[config.mk]
export PLATFORM = asap7
export DESIGN_NAME = simpleton_mem_arbiter
export DESIGN_NICKNAME = d
export VERILOG_FILES = /design/src/rtl/simpleton_pkg.sv /design/src/rtl/simpleton_starve_cnt.sv /design/src/rtl/simpleton_mem_arbiter.sv
export SDC_FILE = /design/constraint.sdc
export NUM_CORES = 1
export LEC_CHECK = 0
export BUFFER_PORTS_ARGS = -buffer_cell BUFx2_ASAP7_75t_R
export CAP_MARGIN = 20
export CORE_MARGIN = 0.5
export CORE_UTILIZATION = 45
export CORNER = TC
export CTS_CLUSTER_DIAMETER = 20
export CTS_CLUSTER_SIZE = 16
export DETAILED_ROUTE_END_ITERATION = 10
export PLACE_DENSITY_LB_ADDON = 0.08
export SLEW_MARGIN = 20
export SYNTH_ARGS = -nofsm -noshare
export SYNTH_HDL_FRONTEND = slang
export SYNTH_SLANG_ARGS = --single-unit
[constraint.sdc]
# times in ps, capacitances in fF
create_clock -name clk -period 680 [get_ports clk]
set_input_delay 204 -clock clk [delete_from_list [all_inputs] [get_ports clk]]
set_output_delay 204 -clock clk [all_outputs]
set_load 2 [all_outputs]
[src/rtl/simpleton_pkg.sv]
`default_nettype none
// +--------------------------------------------------------------------+
// | simpleton_pkg: shared state codes and default widths for the       |
// | Simpleton memory arbiter.                        Rev 1.0           |
// +--------------------------------------------------------------------+
package simpleton_pkg;

  typedef enum logic [1:0] {
    ARB_IDLE = 2'b00,
    ARB_CPU  = 2'b01,
    ARB_DBG  = 2'b10
  } arb_state_t;

  localparam int AW_DEF         = 8;
  localparam int DW_DEF         = 8;
  localparam int STARVE_MAX_DEF = 4;

endpackage
`default_nettype wire

[src/rtl/simpleton_starve_cnt.sv]
`default_nettype none
// +--------------------------------------------------------------------+
// | simpleton_starve_cnt: 4-bit saturating counter of CPU cycles spent |
// | while the debug port waits.                      Rev 1.0           |
// +--------------------------------------------------------------------+
module simpleton_starve_cnt #(
  parameter int MAX = 4
) (
  input  logic clk,
  input  logic rst,
  input  logic clear,
  input  logic inc,
  output logic at_max
);

  logic [3:0] cnt;

  // Clear wins over increment; the count parks at MAX until cleared.
  always_ff @(posedge clk or negedge rst) begin
    if (!rst) begin
      cnt <= 4'd0;
    end else if (clear) begin
      cnt <= 4'd0;
    end else if (inc && !at_max) begin
      cnt <= cnt + 4'd1;
    end
  end

  assign at_max = (cnt == 4'(MAX));

endmodule
`default_nettype wire

[src/rtl/simpleton_mem_arbiter.sv]
`default_nettype none
// +--------------------------------------------------------------------+
// | simpleton_mem_arbiter: CPU/debug memory arbiter with CPU priority, |
// | lock and bounded debug starvation.               Rev 1.0           |
// +--------------------------------------------------------------------+
module simpleton_mem_arbiter
  import simpleton_pkg::*;
#(
  parameter int AW         = AW_DEF,
  parameter int DW         = DW_DEF,
  parameter int STARVE_MAX = STARVE_MAX_DEF
) (
  input  logic          clk,
  input  logic          rst,
  input  logic          cpu_req,
  input  logic          cpu_lock,
  input  logic          cpu_we,
  input  logic [AW-1:0] cpu_addr,
  input  logic [DW-1:0] cpu_wdata,
  output logic          cpu_gnt,
  output logic [DW-1:0] cpu_rdata,
  input  logic          dbg_req,
  input  logic          dbg_we,
  input  logic [AW-1:0] dbg_addr,
  input  logic [DW-1:0] dbg_wdata,
  output logic          dbg_gnt,
  output logic [DW-1:0] dbg_rdata,
  output logic          dbg_valid,
  output logic [AW-1:0] mem_addr,
  output logic          mem_we,
  output logic [DW-1:0] mem_wdata,
  input  logic [DW-1:0] mem_rdata,
  output logic [1:0]    owner
);

  arb_state_t state;
  arb_state_t next_state;
  logic       at_max;
  logic       cnt_clear;
  logic       cnt_inc;

  // The unused code 11 falls into the default arm and behaves as IDLE.
  always_comb begin
    next_state = ARB_IDLE;
    case (state)
      ARB_CPU: begin
        if (cpu_lock)                          next_state = ARB_CPU;
        else if (dbg_req && (at_max || !cpu_req)) next_state = ARB_DBG;
        else if (cpu_req)                      next_state = ARB_CPU;
        else                                   next_state = ARB_IDLE;
      end
      default: begin
        if (cpu_req)      next_state = ARB_CPU;
        else if (dbg_req) next_state = ARB_DBG;
        else              next_state = ARB_IDLE;
      end
    endcase
  end

  always_ff @(posedge clk or negedge rst) begin
    if (!rst) begin
      state <= ARB_IDLE;
    end else begin
      state <= next_state;
    end
  end

  assign cnt_clear = !dbg_req || (next_state == ARB_DBG);
  assign cnt_inc   = (state == ARB_CPU);

  simpleton_starve_cnt #(
    .MAX (STARVE_MAX)
  ) u_starve_cnt (
    .clk    (clk),
    .rst    (rst),
    .clear  (cnt_clear),
    .inc    (cnt_inc),
    .at_max (at_max)
  );

  assign cpu_gnt   = (state == ARB_CPU);
  assign dbg_gnt   = (state == ARB_DBG);
  assign owner     = state;
  assign cpu_rdata = cpu_gnt ? mem_rdata : '0;

  // A dropped request must never reach the memory as a write.
  always_comb begin
    mem_addr  = '0;
    mem_wdata = '0;
    mem_we    = 1'b0;
    case (state)
      ARB_CPU: begin
        mem_addr  = cpu_addr;
        mem_wdata = cpu_wdata;
        mem_we    = cpu_we && cpu_req;
      end
      ARB_DBG: begin
        mem_addr  = dbg_addr;
        mem_wdata = dbg_wdata;
        mem_we    = dbg_we && dbg_req;
      end
      default: begin
        mem_addr  = '0;
        mem_wdata = '0;
        mem_we    = 1'b0;
      end
    endcase
  end

  always_ff @(posedge clk or negedge rst) begin
    if (!rst) begin
      dbg_rdata <= '0;
      dbg_valid <= 1'b0;
    end else begin
      dbg_valid <= dbg_gnt && dbg_req;
      if (dbg_gnt && dbg_req && !dbg_we) begin
        dbg_rdata <= mem_rdata;
      end
    end
  end

endmodule
`default_nettype wire

==> summary.md <==
| Metric | Value |
|---|---|
| Finished layout cell area | `roughly 21 um^2` |
| Total grt overflow | `0` |
| Pwr per Cell Area | `between 3000 and 4000 mW/mm^2` |
| Commonest cells after routing, fill and taps aside | `87 x BUFx2, 16 x AO22x1, 15 x DFFASRHQNx1, 15 x TIEHIx1` |
| Most used DFF post-synth | `DFFASRHQNx1` |
| Core area | `just under 30 um^2` |
| Crit path kind | `reg -> out` |
| Post-synthesis cell type count | `23` |
| Die H | `~6.6 um` |
| Tmin final | `506.8 ps` |
| Worst-case clock buffer depth | `2` |
| Final Wtd Congestion | `about 0.5` |
| DRT Wirelength | `between 300 and 400 um` |
| P_leak | `14.94 nW` |
| Final hold vios | `0` |
| Die Wd | `approximately 6.6 um` |
| Post-synthesis cell count | `103` |
| Die Footprint | `around 43 um^2` |
| Antenna Cells | `0` |
| R2R Setup Slk | `~390 ps` |
| # hold bufs at CTS | `0` |
| CP endpoint kind | `primary output` |
| Status | `finished, final reports clean` |
| Max IR drop VDD | `between 2000 and 2500 uV` |
| Antenna Violating Nets Remaining | `0` |
| PostCTS Resize Cnt | `0` |
| Hold Crit Class | `reg -> reg` |
| Fin nets | `approximately 250` |
| Post-CTS Setup Bufs | `0` |
| Clock Skew | `3.619 ps` |
| # rows | `20` |
| Register bit total from synthesis | `15` |
| Vias | `between 1k and 1.5k` |
| Synth Area per Inst | `0.1365 um^2` |
| Worst EP arrival | `roughly 300 ps` |
| Synthesized cell area | `around 14 um^2` |
| Port Buf Inserts | `between 80 and 90` |
| Pwr Total | `slightly below 0.08 mW` |
| DRC | `0` |
| Pin count of the biggest net entering global routing | `21` |
| Root Driver | `BUFx2` |
| Max-Cap Viols | `0` |
| Final setup viols | `0` |
| Final TNS setup | `0 ps` |
| DP Area | `~21 um^2` |
| Worst-Skew Late Latency | `about 44 ps` |
| P&R area growth vs syn | `52.80%` |
| Vias per inst | `around 6.0` |
| HPWL Detailed | `around 290 um` |
| Async set-reset flop share out of synthesis | `100.0%` |
| I/O Pins | `85` |
| Fmax achieved | `around 2.0 GHz` |
| Initial Util | `approximately 47%` |
| CTS Buf Count | `3` |
| Global-route wire length before repair | `around 560 um` |
| First-pass DRT Iterations | `4` |
| RSZ-0062 raised after global routing | `false` |
| YS warnings | `1` |
| Worst Path Required | `476 ps` |
| Crit path launch type | `register` |
| Sequential share of the synthesized area | `around 40%` |
| Clock sinks | `15` |
| CTS tree | `built` |
| DRT iter0 DRCs | `22` |
| Total GRT Usage | `between 10% and 20%` |
| H-tree Lvls | `1` |
| Vias in the first global route | `around 1.4k` |
| WHS | `~69 ps` |
| Clock slew at reported path FFs | `roughly 30 ps` |
| Slew margin rel. | `about 55%` |
| Share of cells above drive strength 1 | `about 53%` |
| Commonest non-fill, non-tap cell in the layout | `BUFx2` |
| Slew @ Worst Pin | `approximately 140 ps` |
| Max-slew violations | `0` |
| DR WL/cell | `1.508 um` |
| Final cycle utilization of the critical path | `74.52%` |
| Crit path max fanout | `18` |
cell type report:
cell class	instances	area, um^2
clock buffer	3	0.2187
sequential	15	5.686
tie	15	0.6561
multi-input combinational	65	6.838
timing repair buffer	84	6.124
tap	40	1.166
clock inverter	1	0.08748
inverter	15	0.6998
fill	173	8.267
cells by family after synthesis:
logic type                after synthesis  share of synthesized area (%)
xor gates and xnor gates                1                          1.141
DFF                                    15                          40.46
AOI/OAI and AO/OA                      30                          25.41
other                                   1                         0.3112
and+or+nand+nor                        34                          22.10
buffers and inverters                  22                          10.58
sequential cells by signal, indices dropped and copies added (netlist names):
register,flops
dbg_rdata,8
u_starve_cnt.cnt,4
owner,2
dbg_valid,1
metrics by stage:
stage,instances,util (%),setup slack [ps]
finish,238,72.21,173.2
global placement,234,71.18,184.3
detailed placement,234,71.18,183.5
floorplan,117,-,230.9
CTS,238,72.21,173.9
global route,238,72.21,161.6
where the power goes:
part / internal [mW] / switching [mW] / total [mW]
Clock: 0.00527 / 0.00918 / 0.0145
Sequential: 0.0260 / 0.00355 / 0.0296
Combinational: 0.0180 / 0.0152 / 0.0332
Total: 0.0493 / 0.0279 / 0.0772
critical path, cell delays in order (launching register included):
cell and delay [ps]:
DFFASRHQNx1 104, INVx2 32, AND2x2 46, AO33x2 49, BUFx2 23
synthesized netlist by cell type (all sizes together), types with 2 or more instances:
cell | number | share of area [%]
AND2 | 2 | 1.2
AO22 | 16 | 15
BUF | 7 | 5.6
INV | 15 | 5.0
AND3 | 12 | 7.5
OA21 | 9 | 6.5
AO21 | 2 | 1.2
OR5 | 2 | 1.7
OR4 | 2 | 1.5
NAND2 | 11 | 6.8
DFFASRHQN | 15 | 40
AND4 | 3 | 2.2
metal layers:
metal  up-vias  global-route usage, %  wire (um)  part of all wire (%)
M4          58                  4.369         47                    13
M5           0                  5.810         38                    11
M2         698                  19.10        104                    29
M6           0                      0          0                     0
M7           -                      0          0                     0
M1         541                      -          -                     -
M3         137                  20.81        168                    47
path summary, 6_finish.rpt:
path / start / to / cells after the start
worst max register to register: owner[0] / dbg_rdata[5] / 4
max in group asynchronous: rst / dbg_rdata[2] / 1
worst min register to register: dbg_rdata[1] / dbg_rdata[1] / 2
worst min-delay path: dbg_rdata[1] / dbg_rdata[1] / 2
min in group asynchronous: rst / dbg_rdata[0] / 1
worst max-delay path: owner[1] / mem_we / 4
(Power assumes the default switching activity.)
